`config.mk`:
```
export PLATFORM = asap7
export DESIGN_NAME = obstacle_scheduler
export DESIGN_NICKNAME = d
export VERILOG_FILES = /design/src/rtl/obstacle_scheduler_pkg.sv /design/src/rtl/obstacle_scheduler_lfsr16.sv /design/src/rtl/obstacle_scheduler.sv
export SDC_FILE = /design/constraint.sdc
export NUM_CORES = 1
export LEC_CHECK = 0
export ABC_AREA = 1
export BUFFER_PORTS_ARGS = -buffer_cell BUFx2_ASAP7_75t_R
export CAP_MARGIN = 20
export CELL_PAD_IN_SITES_DETAIL_PLACEMENT = 1
export CELL_PAD_IN_SITES_GLOBAL_PLACEMENT = 1
export CORE_MARGIN = 1
export CORE_UTILIZATION = 35
export CORNER = TC
export CTS_BUF_LIST = BUFx16f_ASAP7_75t_R
export CTS_CLUSTER_SIZE = 12
export DETAILED_ROUTE_END_ITERATION = 7
export PLACE_DENSITY = 0.7
export REMOVE_ABC_BUFFERS = 1
export SLEW_MARGIN = 20
export SYNTH_ARGS = -nofsm -noshare
export SYNTH_HDL_FRONTEND = slang
export SYNTH_SLANG_ARGS = --single-unit
```
`constraint.sdc`:
```
# times in ps, capacitances in fF
create_clock -name clk -period 374 [get_ports clk]
set_clock_uncertainty 15 [all_clocks]
set_input_delay 74.8 -clock clk [delete_from_list [all_inputs] [get_ports clk]]
set_output_delay 74.8 -clock clk [all_outputs]
set_load 0.5 [all_outputs]
```
`src/rtl/obstacle_scheduler_pkg.sv`:
```
// -----------------------------------------------------------------------------
// obstacle_scheduler_pkg
// Shared definitions for the obstacle spawning logic:
//   - FSM state encoding of the scheduler
//   - LFSR width and feedback taps (x^16 + x^14 + x^13 + x^11 + 1)
//   - gap / spawn counter widths
//   - sprite instance index layout: small cactus = 0..NS-1, big = NS..NS+NB-1
// -----------------------------------------------------------------------------
package obstacle_scheduler_pkg;

  typedef enum logic [2:0] {
    ST_IDLE = 3'd0,
    ST_GAP  = 3'd1,
    ST_PICK = 3'd2,
    ST_FIRE = 3'd3,
    ST_WAIT = 3'd4
  } state_t;

  localparam int          LFSR_W    = 16;
  // Tap mask: bit 15 <-> x^16, 13 <-> x^14, 12 <-> x^13, 10 <-> x^11.
  localparam logic [15:0] LFSR_TAPS = 16'hB400;

  localparam int GAP_W = 10;
  localparam int CNT_W = 16;

  // First instance index of a cactus type (big = 1 selects the big bank).
  function automatic int type_base(input logic big, input int ns);
    return big ? ns : 0;
  endfunction

  // Number of instances of a cactus type.
  function automatic int type_count(input logic big, input int ns, input int nb);
    return big ? nb : ns;
  endfunction

endpackage

```
`src/rtl/obstacle_scheduler_lfsr16.sv`:
```
// -----------------------------------------------------------------------------
// lfsr16
// 16-bit Fibonacci LFSR, shifting left with the feedback bit entering at bit 0.
// Reusable source of pseudo-random timing for game blocks.
// Ports:
//   clk      in   system clock
//   rst      in   synchronous active-high reset, loads SEED
//   i_en     in   shift enable; state holds while low
//   o_state  out  current 16-bit LFSR state
// SEED must be non-zero or the register locks up at all-zeros.
// -----------------------------------------------------------------------------
module lfsr16
  import obstacle_scheduler_pkg::*;
#(
  parameter logic [LFSR_W-1:0] SEED = 16'hACE1
) (
  input  logic              clk,
  input  logic              rst,
  input  logic              i_en,
  output logic [LFSR_W-1:0] o_state
);

  logic [LFSR_W-1:0] r_state;
  logic              w_fb;

  assign w_fb    = ^(r_state & LFSR_TAPS);
  assign o_state = r_state;

  always_ff @(posedge clk) begin
    if (rst) begin
      r_state <= SEED;
    end else if (i_en) begin
      r_state <= {r_state[LFSR_W-2:0], w_fb};
    end
  end

endmodule

```
`src/rtl/obstacle_scheduler.sv`:
```
// -----------------------------------------------------------------------------
// obstacle_scheduler
// Decides when the next cactus appears and which sprite instance launches it.
// Scroll ticks are counted down from a randomised gap; then a free instance of
// a pseudo-randomly drawn type gets a one-clock start pulse, the scheduler waits
// for that instance to drop its finish flag, and the next gap begins. Every
// SPEEDUP_EVERY acknowledged spawns the minimum gap shrinks toward GAP_FLOOR.
// Ports:
//   clk          in   system clock
//   rst          in   synchronous active-high reset
//   run          in   game running; low returns the scheduler to idle
//   scroll_tick  in   one-clock pulse per one-column scroll step
//   finish_i     in   per-instance finish flags (1 = free / off-screen)
//   start_o      out  one-hot, one-clock start pulse to the chosen instance
//   spawn_cnt    out  acknowledged spawns since reset, saturating
//   cur_gap      out  minimum gap currently in force (scroll ticks)
//   stall        out  high while picking with no free instance
//   err          out  sticky: an instance never acknowledged its start
// -----------------------------------------------------------------------------
module obstacle_scheduler
  import obstacle_scheduler_pkg::*;
#(
  parameter int                NS            = 2,
  parameter int                NB            = 2,
  parameter int                MIN_GAP       = 200,
  parameter int                GAP_FLOOR     = 90,
  parameter int                GAP_STEP      = 10,
  parameter int                SPEEDUP_EVERY = 8,
  parameter int                RBITS         = 7,
  parameter int                ACK_TIMEOUT   = 1023,
  parameter logic [LFSR_W-1:0] LFSR_SEED     = 16'hACE1
) (
  input  logic             clk,
  input  logic             rst,
  input  logic             run,
  input  logic             scroll_tick,
  input  logic [NS+NB-1:0] finish_i,
  output logic [NS+NB-1:0] start_o,
  output logic [CNT_W-1:0] spawn_cnt,
  output logic [GAP_W-1:0] cur_gap,
  output logic             stall,
  output logic             err
);

  localparam int NI     = NS + NB;
  localparam int SEL_W  = (NI > 1) ? $clog2(NI) : 1;
  localparam int WAIT_W = $clog2(ACK_TIMEOUT + 1);
  localparam int SPD_W  = (SPEEDUP_EVERY > 1) ? $clog2(SPEEDUP_EVERY) : 1;

  localparam logic [GAP_W-1:0]  P_MIN_GAP   = GAP_W'(MIN_GAP);
  localparam logic [GAP_W-1:0]  P_FLOOR     = GAP_W'(GAP_FLOOR);
  localparam logic [GAP_W-1:0]  P_STEP      = GAP_W'(GAP_STEP);
  localparam logic [GAP_W-1:0]  P_GAP_ONE   = GAP_W'(1);
  localparam logic [WAIT_W-1:0] P_WAIT_LAST = WAIT_W'(ACK_TIMEOUT - 1);
  localparam logic [SPD_W-1:0]  P_SPD_LAST  = SPD_W'(SPEEDUP_EVERY - 1);
  localparam logic [CNT_W-1:0]  P_CNT_MAX   = '1;

  // Priority picker: lowest free index of the preferred type, otherwise the
  // lowest free index of the other type. Result is {found, index}.
  function automatic logic [SEL_W:0] pick_free(input logic [NI-1:0] fin, input logic big);
    logic             pref_hit;
    logic             alt_hit;
    logic [SEL_W-1:0] pref_idx;
    logic [SEL_W-1:0] alt_idx;
    int               pref_lo;
    int               pref_hi;
    pref_hit = 1'b0;
    alt_hit  = 1'b0;
    pref_idx = '0;
    alt_idx  = '0;
    pref_lo  = type_base(big, NS);
    pref_hi  = pref_lo + type_count(big, NS, NB);
    // Scan downward so the last hit written is the lowest index.
    for (int k = NI - 1; k >= 0; k--) begin
      if (fin[k]) begin
        if (k >= pref_lo && k < pref_hi) begin
          pref_hit = 1'b1;
          pref_idx = SEL_W'(k);
        end else begin
          alt_hit = 1'b1;
          alt_idx = SEL_W'(k);
        end
      end
    end
    if (pref_hit) begin
      return {1'b1, pref_idx};
    end else if (alt_hit) begin
      return {1'b1, alt_idx};
    end
    return '0;
  endfunction

  // Registers
  state_t            r_state;
  logic [GAP_W-1:0]  r_gap_cnt;
  logic [SEL_W-1:0]  r_sel;
  logic              r_type;
  logic              r_pick_first;
  logic [WAIT_W-1:0] r_wait_cnt;
  logic [CNT_W-1:0]  r_spawn_cnt;
  logic [GAP_W-1:0]  r_cur_gap;
  logic              r_err;
  logic [SPD_W-1:0]  r_speed_cnt;

  // Next-state wires
  state_t            w_state_next;
  logic [GAP_W-1:0]  w_gap_next;
  logic [SEL_W-1:0]  w_sel_next;
  logic              w_type_next;
  logic              w_pick_first_next;
  logic [WAIT_W-1:0] w_wait_next;
  logic [CNT_W-1:0]  w_spawn_next;
  logic [GAP_W-1:0]  w_cur_gap_next;
  logic              w_err_next;
  logic [SPD_W-1:0]  w_speed_next;

  // Datapath wires
  logic [LFSR_W-1:0] w_lfsr;
  logic              w_lfsr_unused;
  logic [GAP_W-1:0]  w_extra;
  logic              w_type_now;
  logic [SEL_W:0]    w_pick;
  logic              w_found;
  logic [SEL_W-1:0]  w_pick_idx;
  logic              w_stall;
  logic              w_fire_now;

  lfsr16 #(
    .SEED (LFSR_SEED)
  ) u_lfsr (
    .clk     (clk),
    .rst     (rst),
    .i_en    (run),
    .o_state (w_lfsr)
  );

  // Only the type bit and the low random bits feed the scheduler.
  assign w_lfsr_unused = ^w_lfsr;
  assign w_extra       = GAP_W'(w_lfsr[RBITS-1:0]);

  // The type is drawn from the LFSR in the first PICK cycle, then held so a
  // stalled pick keeps retrying the same type.
  assign w_type_now = r_pick_first ? w_lfsr[LFSR_W-1] : r_type;
  assign w_pick     = pick_free(finish_i, w_type_now);
  assign w_found    = w_pick[SEL_W];
  assign w_pick_idx = w_pick[SEL_W-1:0];

  // Start pulse is suppressed in the same cycle that run drops or rst rises.
  assign w_fire_now = (r_state == ST_FIRE) && run && !rst;

  genvar gi;
  for (gi = 0; gi < NI; gi++) begin : g_start
    assign start_o[gi] = w_fire_now && (r_sel == SEL_W'(gi));
  end

  assign spawn_cnt = r_spawn_cnt;
  assign cur_gap   = r_cur_gap;
  assign stall     = w_stall;
  assign err       = r_err;

  always_ff @(posedge clk) begin
    if (rst) begin
      r_state      <= ST_IDLE;
      r_gap_cnt    <= '0;
      r_sel        <= '0;
      r_type       <= 1'b0;
      r_pick_first <= 1'b0;
      r_wait_cnt   <= '0;
      r_spawn_cnt  <= '0;
      r_cur_gap    <= P_MIN_GAP;
      r_err        <= 1'b0;
      r_speed_cnt  <= '0;
    end else begin
      r_state      <= w_state_next;
      r_gap_cnt    <= w_gap_next;
      r_sel        <= w_sel_next;
      r_type       <= w_type_next;
      r_pick_first <= w_pick_first_next;
      r_wait_cnt   <= w_wait_next;
      r_spawn_cnt  <= w_spawn_next;
      r_cur_gap    <= w_cur_gap_next;
      r_err        <= w_err_next;
      r_speed_cnt  <= w_speed_next;
    end
  end

  always_comb begin
    w_state_next      = r_state;
    w_gap_next        = r_gap_cnt;
    w_sel_next        = r_sel;
    w_type_next       = r_type;
    w_pick_first_next = 1'b0;
    w_wait_next       = r_wait_cnt;
    w_spawn_next      = r_spawn_cnt;
    w_cur_gap_next    = r_cur_gap;
    w_err_next        = r_err;
    w_speed_next      = r_speed_cnt;
    w_stall           = 1'b0;

    case (r_state)
      ST_IDLE: begin
        if (run) begin
          w_state_next = ST_GAP;
          w_gap_next   = r_cur_gap + w_extra;
        end
      end

      ST_GAP: begin
        if (scroll_tick) begin
          w_gap_next = r_gap_cnt - 1'b1;
          if (r_gap_cnt <= P_GAP_ONE) begin
            w_state_next      = ST_PICK;
            w_pick_first_next = 1'b1;
          end
        end
      end

      ST_PICK: begin
        w_type_next = w_type_now;
        if (w_found) begin
          w_sel_next   = w_pick_idx;
          w_state_next = ST_FIRE;
        end else begin
          w_stall = 1'b1;
        end
      end

      ST_FIRE: begin
        w_wait_next  = '0;
        w_state_next = ST_WAIT;
      end

      ST_WAIT: begin
        if (!finish_i[r_sel]) begin
          // Launch confirmed. A saturated counter neither counts nor speeds up.
          if (r_spawn_cnt != P_CNT_MAX) begin
            w_spawn_next = r_spawn_cnt + 1'b1;
            if (r_speed_cnt == P_SPD_LAST) begin
              w_speed_next   = '0;
              w_cur_gap_next = (r_cur_gap >= P_FLOOR + P_STEP) ? (r_cur_gap - P_STEP) : P_FLOOR;
            end else begin
              w_speed_next = r_speed_cnt + 1'b1;
            end
          end
          // The freshly shortened minimum applies to this very reload.
          w_gap_next   = w_cur_gap_next + w_extra;
          w_state_next = ST_GAP;
        end else if (r_wait_cnt == P_WAIT_LAST) begin
          w_err_next   = 1'b1;
          w_gap_next   = r_cur_gap + w_extra;
          w_state_next = ST_GAP;
        end else begin
          w_wait_next = r_wait_cnt + 1'b1;
        end
      end

      default: begin
        w_state_next = ST_IDLE;
      end
    endcase

    // Dropping run abandons whatever is in flight; counters and err persist.
    if (!run) begin
      w_state_next      = ST_IDLE;
      w_pick_first_next = 1'b0;
    end
  end

endmodule
```
# After elaboration in Yosys (flattened, before gate mapping)
# Cells that the tools add are included.
totals:
  ff_bits: 73
  ram_bits: 0
  latch_bits: 0
  rom_bits: 0
  inputBits: 8
  n_memories: 0
  output_inout_bits: 32
  wordCells: 140
op_classes:
  n_div: 0
  n_mux: 64
  eq_ne: 17
  n_mul: 0
  reduce_logical: 25
  n_addsub: 8
  n_shift: 0
  order_cmp: 11
  bitwise: 4
ops:
  columns: ["cell", "n"]
  rows:
  - ["10-bit two-way mux", 11]
  - ["2-bit two-way mux", 17]
  - ["10-bit one-hot mux with 3 select lines", 1]
  - ["3-bit two-way mux", 9]
  - ["1-bit two-way mux", 23]
  - ["10-bit by 7-bit adder with 10-bit output", 2]
  - ["10-bit one-hot mux with 2 select lines", 1]
  - ["16-bit by 1-bit adder with 16-bit output (second input constant)", 1]
  - ["16-bit inequality test (second input constant)", 1]
  - ["16-bit XOR reduction", 1]
  - ["3-bit one-hot mux with 5 select lines", 1]
  - ["2-bit inequality test (second input constant)", 6]
  - ["10-bit by 1-bit adder with 10-bit output (second input constant)", 1]
  - ["10-bit equality test (second input constant)", 1]
  - ["10-bit by 7-bit >= comparator with 1-bit output (second input constant)", 1]
  - ["10-bit by 1-bit <= comparator with 1-bit output (second input constant)", 1]
  - ["1-bit logical AND", 10]
  - ["10-bit by 1-bit subtractor with 10-bit output (second input constant)", 1]
  - ["10-bit by 4-bit subtractor with 10-bit output (second input constant)", 1]
  - ["3-bit AND reduction", 3]
  - ["4-bit AND reduction", 2]
  - ["3-bit by 2-bit equality test with 1-bit output (second input constant)", 2]
  - ["3-bit equality test (second input constant)", 2]
  - ["1-bit by 3-bit < comparator with 1-bit output (first input constant)", 2]
  - ["20 further kinds", 28]

# Longest topological paths before layout
# Gate-level depths: netlist of run 1.
logic_depth:
  depth_word: 18
  mapped_depth: 15
  mapped_depth_nobuf: 15

# Cells and area by module
# From an unflattened synthesis of run 1, not the netlist that was laid out.
unflattened:
  cells_unflattened: 648
  area_unflattened_um2: 74.781
modules_own_cells:
  columns: ["mod", "n_inst", "area_per_inst_um2", "cells_per_inst", "seq_area_each_um2"]
  rows:
  - ["obstacle_scheduler", 1, 65.012, 575, 16.621]
  - ["lfsr16", 1, 9.769, 73, 4.666]

# Worst setup path before layout of run 1
# OpenSTA, ideal clock, no wires.
synth_path:
  path_type: "reg2reg"
  startpoint: "reg r_spawn_cnt[2], in the netlist spawn_cnt[2]"
  endpoint: "reg r_gap_cnt[7]"
  synth_period_minus_slack_ps: 407.1
  n_path_buf: 0
  slack_ps: -33.1
  setup_time_ps: 20.6
  arrival_ps: 371.5
  t_required_ps: 338.4
  path_stages_with_launch: 14
  cell_sequence: "DFFHQNx1 NOR2x2 NAND2x2 NOR2x2 AOI21x1 NAND2x2 OAI21x1 XOR2x1 NAND2x2 OAI21x1 NOR2x1 XOR2x2 OAI21x1 AOI21x1"
synth_via:
  elab_chain_len: 7
synth_lines:
  columns: ["element", "line", "rtl"]
  rows:
  - ["start, declared", "obstacle_scheduler.sv:100", "logic [CNT_W-1:0] r_spawn_cnt;"]
  - ["start signal, assigned", "obstacle_scheduler.sv:180", "r_spawn_cnt <= w_spawn_next;"]
  - ["16-bit inequality test", "obstacle_scheduler.sv:236", "if (r_spawn_cnt != P_CNT_MAX) begin"]
  - ["10-bit two-way mux", "obstacle_scheduler.sv:236", null]
  - ["10-bit two-way mux", "obstacle_scheduler.sv:234", "if (!finish_i[r_sel]) begin"]
  - ["10-bit two-way mux", "obstacle_scheduler.sv:200", "case (r_state)"]
  - ["10-bit by 7-bit adder with 10-bit output", "obstacle_scheduler.sv:246", "w_gap_next = w_cur_gap_next + w_extra;"]
  - ["10-bit two-way mux", "obstacle_scheduler.sv:234", null]
  - ["10-bit one-hot mux with 3 select lines", "obstacle_scheduler.sv:200", null]
  - ["end signal, assigned", "obstacle_scheduler.sv:175", "r_gap_cnt <= w_gap_next;"]
  - ["end, declared", "obstacle_scheduler.sv:95", "logic [GAP_W-1:0] r_gap_cnt;"]
# Every way passes these cells. The select of a mux whose other input is x is not followed.
# A chain may end at the register's enable or synchronous reset.

# Final worst setup path of run 1
layout_path:
  startpoint: "reg r_spawn_cnt[10], in the netlist spawn_cnt[10]"
  endpoint: "reg r_gap_cnt[5]"
# The elaborated chain is that of the path after synthesis.

==> flow_summary.toml, run 1 <==
[grt]
m4_usage_pct = 1.82
grt_pass1_wl_um = 2600
grtUsagem3_pct = 17.2
grt_max_degree = 29
use_m2_pct = 15.5
first_global_vias = 5653
top_usage_layer = "M3"
grt-ovfl-total = 0
grt_usage_pct = 7.60

[critical_path]
crit_chain = "NOR2x2, NAND2x2, NOR2x2, INVx2, OAI21x1, BUFx3, OAI21x1, AOI21x1, BUFx3, AOI21x1, INVx1, AO21x1, AND2x2, OR3x1, AOI21x1"
crit_path_frequent_cell = "AOI21x1"
rr_worst_depth = 15
slowest_delay_ps = 62
worst_path_max_delay_cell = "DFFHQNx1"
cp_num_buf_inv = 4
worstSetupEndpointType = "register"
crit_family = "compound AO/OA/AOI/OAI gates"
cp.arrival_ps = 404
crit_cells = 15
critPathKind = "reg2reg"
startpoint_type = "register"
cp_max_fo = 6
crit_required_ps = 393

[floorplanning]
die_x_um = 16.2
core-area_um2 = 199
die_y_um = 16.2
dieArea_um2 = 264
start_util_pct = 35.6
num_rows = 52
pin_count = 40

[place]
gp_congestion = 0.556
placed_cells = 826
io_buffers = 39
hpwl_um = 1270

[cts]
clkTransAtPathRegs_ps = 12
htreeDepth = 3
clock_sinks = 73
cts_buffers = 9
cts_tree = "done"
clock_latency_ps = 49
clockBufferDepth = 2
root_buffer = "BUFx16f"

[detailed_routing]
first_pass_iters = 3
drcViolationCount = 0
drt_wl_total_um = 1580
via_count = 5423
avgViaCountPerCell = 6.36
routedWlPerCell_um = 1.85
drtIter0Drc = 77
ant_nets = 0

[finish]
antennaDiodeCount = 0
finalNonFillerCells = 853
layout.nets = 755
drive_gt1_share_pct = 37.5
synthToLayoutAreaGrowth_pct = 23.9

[run_status]
status = "finished, violations left"
violations = "setup timing"

[timing]
rsz0062_at_grt = "true"
fin_crit_ps = 384
max_slew.worst_pin.slew_ps = 80.3
fmax_ghz = 2.60
fin_ws_ps = -10.4
maxSlewViolCount = 0
post-route-period-util_pct = 103
hold_viol = 0
slew_headroom_pct = 74.9
final.setup.tns_ps = -40.5
setup_viol = 6

[pwr]
p_per_area_nw_per_um2 = 7350
power_leakage_nw = 92.7
irDropWorstVdd_uv = 2590

[logic_synthesis]
yosysUniqueCellTypes = 35
synthTopCellsByArea = "DFFHQNx1, AO21x1, INVx1, NAND2x1, NOR2x1"
ys_seq_area_share_pct = 30.0
avgSynthCellArea_um2 = 0.116
synthesis.area_um2 = 71.0
ys.flop_type = "DFFHQNx1"
ys_async_sr_fraction_pct = 0
synth.top_cell.area_share_pct = 30.0
yosysWarnings = 1
synth_top_cells_by_count = "INVx1, DFFHQNx1, AO21x1"
yosysMostFrequentCell = "INVx1"
ys_ff_latch = 73
syn_inst = 613
yosysTopAreaCell = "DFFHQNx1"

[worst_hold_path]
worstHoldPathCells = 2
hold_path.class = "in2reg"

[run]
drv_cap = 0
-- placed cells by master (no fill, tap or decap), drive strengths merged, types with 2 or more instances in the layout --
cell type    n
AND2        33
AOI21       34
OR4          2
NAND2       58
OA21        39
OAI21       26
AO221        2
DFFHQN      73
FA           3
XOR2        19
NOR2        60
BUF        147
AO21        61
NOR3         4
AOI22        3
AND3        34
INV        114
AND4         3
OA211       14
OR3          8
AOI221       6
NAND3        2
-- power by group --
part           total, W  internal [W]  switching, W
Sequential     0.000257      0.000246     0.0000104
Clock          0.000285      0.000173      0.000112
Combinational  0.000105     0.0000501     0.0000550
Total          0.000647      0.000469      0.000177
-- stage by stage --
step           cell area, um2  util, %  hold WS, ps  worst slack, ps  total power, W
6_report                 88.0     44.1         34.3            -10.4        0.000647
5_1_grt                  88.0     44.1         35.8            -27.7        0.000662
4_1_cts                  87.6     43.9         33.4            -12.4        0.000650
3_5_place_dp             83.4     41.8         36.5            -18.2        0.000367
2_1_floorplan            69.5        -         34.5            -42.7        0.000342
3_3_place_gp             83.4     41.8         35.5            -10.1        0.000365
-- area by class of cell --
class | count | area, um2
tap | 104 | 3.03
clock inverter | 7 | 0.569
sequential | 73 | 21.3
inverter | 107 | 4.72
fill | 1341 | 111
multi-input combinational | 415 | 43.7
clock buffer | 9 | 2.89
timing repair buffer | 138 | 11.9
-- state kept, by name, indices dropped and copies added (netlist names) --
register / count
cur_gap: 10
err: 1
r_gap_cnt: 10
r_pick_first: 1
r_sel: 2
r_speed_cnt: 3
r_state: 3
r_type: 1
r_wait_cnt: 10
spawn_cnt: 16
u_lfsr.o_state: 16
-- worst register-to-register path, delay by kind of cell (launching register included) --
kind	cells	stage delay, ps
flops	1	62
buf+inv	4	76
compound gates	6	114
simple gates	5	103
-- cells by family (layout without fill, tap and decap cells) --
logic type,count (synthesis),in the layout,synth area share [%]
adder cells (fa/ha/maj),3,3,0.862
buffers and inverters,125,261,8.82
flip-flops,73,73,30.0
AO/OA/AOI/OAI,187,187,28.4
XOR/XNOR,20,20,4.56
AND/OR/NAND/NOR,205,205,27.4
-- worst paths after layout --
kind	from	to	slack [ps]
worst min-delay path	scroll_tick	r_pick_first	34
worst max register to register	spawn_cnt[10]	r_gap_cnt[5]	-10
worst min register to register	u_lfsr.o_state[14]	u_lfsr.o_state[15]	36
worst max-delay path	spawn_cnt[10]	r_gap_cnt[5]	-10
-- routing by layer --
metal	part of all wire (%)	wire (um)
M2	39	623
M3	53	846
M4	4.6	73
M5	2.4	38
M6	0	0
M7	0	0
-- repair_timing --
| action | 4_1_cts | 5_1_grt |
|---|---|---|
| gates resized for setup | 2 | 2 |
| endpoints found under the setup margin | 7 | 7 |
| pin swaps | 16 | 18 |
| hold buffers | 0 | 0 |
| setup buffers | 7 | 4 |
Power figures use the tool's default switching activity.
==> run 2: changes to the inputs <==
- SKIP_CTS_REPAIR_TIMING: unset -> 1
==> flow_summary.toml, run 2 (synthesis results as in run 1) <==
[run_status]
status = "finished, violations left"
violations = "setup timing"

[grt]
first_global_vias = 5611
grt_max_degree = 29
grt-ovfl-total = 0
grt_pass1_wl_um = 2580
grt_usage_pct = 7.52

[floorplanning]
die_x_um = 16.2
start_util_pct = 35.6
core-area_um2 = 199
num_rows = 52
dieArea_um2 = 264
pin_count = 40
die_y_um = 16.2

[critical_path]
critPathKind = "reg2reg"
crit_required_ps = 393
rr_worst_depth = 15
cp.arrival_ps = 406
startpoint_type = "register"
r2r_end = "r_gap_cnt[8]"
worstSetupEndpointType = "register"
cp_max_fo = 6
r2r_start = "spawn_cnt[11]"
ff2ff_setup_slack_ps = -13

[place]
io_buffers = 39
gp_congestion = 0.556
hpwl_um = 1270

[timing]
final.setup.tns_ps = -43.7
fin_ws_ps = -12.6
post-route-period-util_pct = 103
rsz0062_at_grt = "true"
hold_viol = 0
fmax_ghz = 2.59
fin_crit_ps = 387
setup_viol = 6
slew_headroom_pct = 74.9
maxSlewViolCount = 0
max_slew.worst_pin.slew_ps = 80.5

[detailed_routing]
ant_nets = 0
routed-wl-m3_um = 845
first_pass_iters = 3
route.m4.wl_um = 74
drt-m2-wl_um = 617
drt_wl_total_um = 1570
drcViolationCount = 0
drtIter0Drc = 68
via_count = 5419
avgViaCountPerCell = 6.39
routedWlPerCell_um = 1.85

[finish]
drive_gt1_share_pct = 36.8
synthToLayoutAreaGrowth_pct = 23.0
layout.cells.most_common_list = "INVx1, BUFx3, DFFHQNx1"
layout.nets = 750
antennaDiodeCount = 0
final_common_cell = "INVx1"

[worst_hold_path]
worstHoldStart = "scroll_tick"
worstHoldPathCells = 2
hold_path.class = "in2reg"
whs_endpoint = "r_pick_first"

[cts]
clkTransAtPathRegs_ps = 12
clock_sinks = 73
root_buffer = "BUFx16f"
cts_buffers = 9
clockBufferDepth = 2
clock_latency_ps = 49
cts_tree = "done"
htreeDepth = 3

[run]
drv_cap = 0

[pwr]
p_per_area_nw_per_um2 = 7400
power_w = 0.000647
irDropWorstVdd_uv = 2600
power_leakage_nw = 91.4
## run 2: final cells by class
class / count / area, um2
fill: 1335 / 112
multi-input combinational: 415 / 43.6
sequential: 73 / 21.3
timing repair buffer: 133 / 11.4
inverter: 107 / 4.72
tap: 104 / 3.03
clock buffer: 9 / 2.89
clock inverter: 7 / 0.569
## run 2: worst max-delay path by stage
stage                  start             to  slack [ps]  cells after the start
6_report       spawn_cnt[11]   r_gap_cnt[8]         -13                     15
5_1_grt        spawn_cnt[11]   r_gap_cnt[8]         -32                     15
4_1_cts        spawn_cnt[11]   r_gap_cnt[8]         -18                     15
3_5_place_dp   spawn_cnt[11]   r_gap_cnt[8]         -18                     15
3_3_place_gp   spawn_cnt[11]   r_gap_cnt[8]         -10                     15
2_1_floorplan       r_sel[0]  spawn_cnt[14]         -43                     12
## run 2: power breakdown
part	total [W]	switching [W]	internal, W
combinational	0.000104	0.0000547	0.0000497
clock	0.000286	0.000113	0.000173
sequential	0.000256	0.0000104	0.000246
## run 2: critical path, cell delays in order, from the launching register on
cell and delay, ps:
DFFHQNx1 62, NOR2x2 19, NAND2x2 12, NOR2x2 16, INVx2 9, OAI21x1 34
BUFx3 31, OAI21x1 11, AOI21x1 17, NOR2x1 21, NAND2x2 22, NOR3x1 21
OAI21x1 29, OA21x2 29, NAND2x1 9, AOI21x1 11
## run 2: through the flow
step | hold WS [ps] | instance area [um2] | cells | utilization, % | setup WS (ps)
detailed placement | 36.5 | 83.4 | 826 | 41.8 | -18.2
finish | 34.2 | 87.4 | 848 | 43.8 | -12.6
floorplan | 34.5 | 69.5 | 595 | - | -42.7
global placement | 35.5 | 83.4 | 826 | 41.8 | -10.1
CTS | 33.4 | 86.8 | 842 | 43.5 | -18.1
global route | 35.8 | 87.4 | 848 | 43.8 | -31.9
## run 2: metal layers
layer,global-route usage [%],vias to the layer above,share of wire [%]
M5,1.78,0,2.1
M3,17.1,149,54
M6,0,0,0
M2,15.3,2986,39
M7,0,-,0
M4,1.82,39,4.7
M1,-,2245,-
==> run 3: changes to the inputs <==
- SYNTH_HIERARCHICAL: unset -> 1
- SYNTH_MINIMUM_KEEP_SIZE: unset -> 0
==> flow_summary.toml, run 3 <==
[run_status]
status = "finished, violations left"
violations = "setup timing"

[finish]
layout.nets = 815
drive_gt1_share_pct = 39.4
nFillCells = 1466
design_area_um2 = 94.1
synthToLayoutAreaGrowth_pct = 25.9
finalNonFillerCells = 913
layout.cells.most_common_list = "BUFx3, INVx1, DFFHQNx1"
antennaDiodeCount = 0
final_common_cell = "BUFx3"

[logic_synthesis]
yosysWarnings = 33
yosysTopAreaCell = "DFFHQNx1"
ys_ff_latch = 73
synth_top_cells_by_count = "INVx1, DFFHQNx1, NAND2x1"
ys_async_sr_fraction_pct = 0
yosysMostFrequentCell = "INVx1"
avgSynthCellArea_um2 = 0.115
ys_seq_area_share_pct = 28.5
ys.flop_type = "DFFHQNx1"
yosysUniqueCellTypes = 43
syn_inst = 648
synthTopCellsByArea = "DFFHQNx1, NAND2x1, NOR2x1, AO21x1, INVx1"
synth.top_cell.area_share_pct = 28.5
synthesis.area_um2 = 74.8

[timing]
rsz0062_at_grt = "true"
setup_viol = 6
slew_headroom_pct = 74.4
final.setup.tns_ps = -160
fin_crit_ps = 423
max_slew.worst_pin.slew_ps = 81.8
hold_viol = 0
maxSlewViolCount = 0
fmax_ghz = 2.37
post-route-period-util_pct = 113
fin_ws_ps = -48.6
whs_ps = 35.0

[floorplanning]
start_util_pct = 35.8
dieArea_um2 = 276
die_y_um = 16.6
num_rows = 53
core-area_um2 = 209
pin_count = 40
die_x_um = 16.6

[critical_path]
startpoint_type = "register"
r2r_start = "u_lfsr/o_state[0]"
r2r_end = "r_gap_cnt[9]"
worstSetupEndpointType = "register"
rr_worst_depth = 16
cp.arrival_ps = 441
cp_max_fo = 3
cp-startpoint = "u_lfsr/o_state[0]"
crit_required_ps = 392
ff2ff_setup_slack_ps = -49
critPathKind = "reg2reg"

[place]
placed_area_um2 = 88.4
hpwl_um = 1350
placed_cells = 883
io_buffers = 39
gp_congestion = 0.549

[worst_hold_path]
worstHoldStart = "scroll_tick"
hold_path.class = "in2reg"
whs_endpoint = "r_pick_first"
worstHoldPathCells = 2

[cts]
htreeDepth = 3
root_buffer = "BUFx16f"
cts_tree = "done"
clockBufferDepth = 2
clock_sinks = 73
clock_latency_ps = 49
clkTransAtPathRegs_ps = 11
cts_buffers = 9

[grt]
grt_pass1_wl_um = 2730
first_global_vias = 5798
grt_usage_pct = 7.51
grt-ovfl-total = 0
grt_max_degree = 27

[detailed_routing]
drt_wl_total_um = 1680
avgViaCountPerCell = 6.25
routedWlPerCell_um = 1.84
first_pass_iters = 3
via_count = 5709
drcViolationCount = 0
ant_nets = 0
drtIter0Drc = 104

[pwr]
power_leakage_nw = 101
p_per_area_nw_per_um2 = 6980
irDropWorstVdd_uv = 3160

[run]
drv_cap = 0
-- run 3: cell count changes after synthesis, moves of 5 or more --
cell,delta
INVx2,+14
NAND2x1,+14
OR3x1,+6
NOR2x1,+10
BUFx2,-5
INVx1,-5
AO21x1,-6
NAND3x1,+5
AND2x2,-15
-- run 3: critical path: stages (launching register included) --
cell	delay [ps]
DFFHQNx1	53
INVx1	14
INVx1	15
NOR2x1	18
FAx1	35
OA21x2	31
AO22x2	22
INVx1	8
AND2x2	18
OA22x2	26
FAx1	30
NOR2x1	26
NAND2x1	17
XOR2x2	29
AO21x1	21
AND3x1	19
AOI21x1	11
-- run 3: cell families after synthesis --
kind of cell | after synthesis | synth area share (%)
simple gates | 232 | 30.0
flops | 73 | 28.5
fa+ha+maj | 4 | 1.09
xor+xnor | 20 | 4.29
compound gates | 184 | 26.3
buf+inv | 135 | 9.83
-- run 3: routing by layer --
layer  wire [um]  part of all wire [%]  track usage, %  vias up
M5            29                   1.7            1.72        0
M2           665                    40            16.0     3140
M3           912                    54            16.6      132
M1             -                     -               -     2406
M4            73                   4.3            1.79       31
M7             0                     0               0        -
M6             0                     0               0        0
-- run 3: area by class of cell --
type / instances / area [um2] / area share [%]
multi-input combinational: 440 / 46.7 / 49.6
sequential: 73 / 21.3 / 22.6
timing repair buffer: 162 / 14.0 / 14.9
clock buffer: 10 / 3.21 / 3.41
tap: 106 / 3.09 / 3.28
inverter: 117 / 5.45 / 5.79
clock inverter: 5 / 0.350 / 0.372
-- run 3: how the worst max path moves through the flow --
stage / slack (ps) / end / depth (start not counted)
floorplan: -56 / r_gap_cnt[9] / 16
global placement: -53 / r_gap_cnt[9] / 16
detailed placement: -57 / r_gap_cnt[9] / 16
CTS: -55 / r_gap_cnt[9] / 16
global route: -71 / r_gap_cnt[9] / 16
finish: -49 / r_gap_cnt[9] / 16
-- run 3: stage by stage --
stage,power (W),utilization (%),setup WS (ps)
final,0.000657,45.1,-48.6
after floorplan,0.000343,-,-56.2
after detailed placement,0.000368,42.4,-57.1
after global placement,0.000366,42.4,-53.5
after CTS,0.000660,44.1,-55.0
after global routing,0.000675,45.1,-70.9
-- run 3: power by group --
group | switching (W) | internal (W) | total [W]
sequential | 0.00000910 | 0.000246 | 0.000255
clock | 0.000106 | 0.000187 | 0.000293
combinational | 0.0000577 | 0.0000511 | 0.000109
total | 0.000173 | 0.000485 | 0.000657
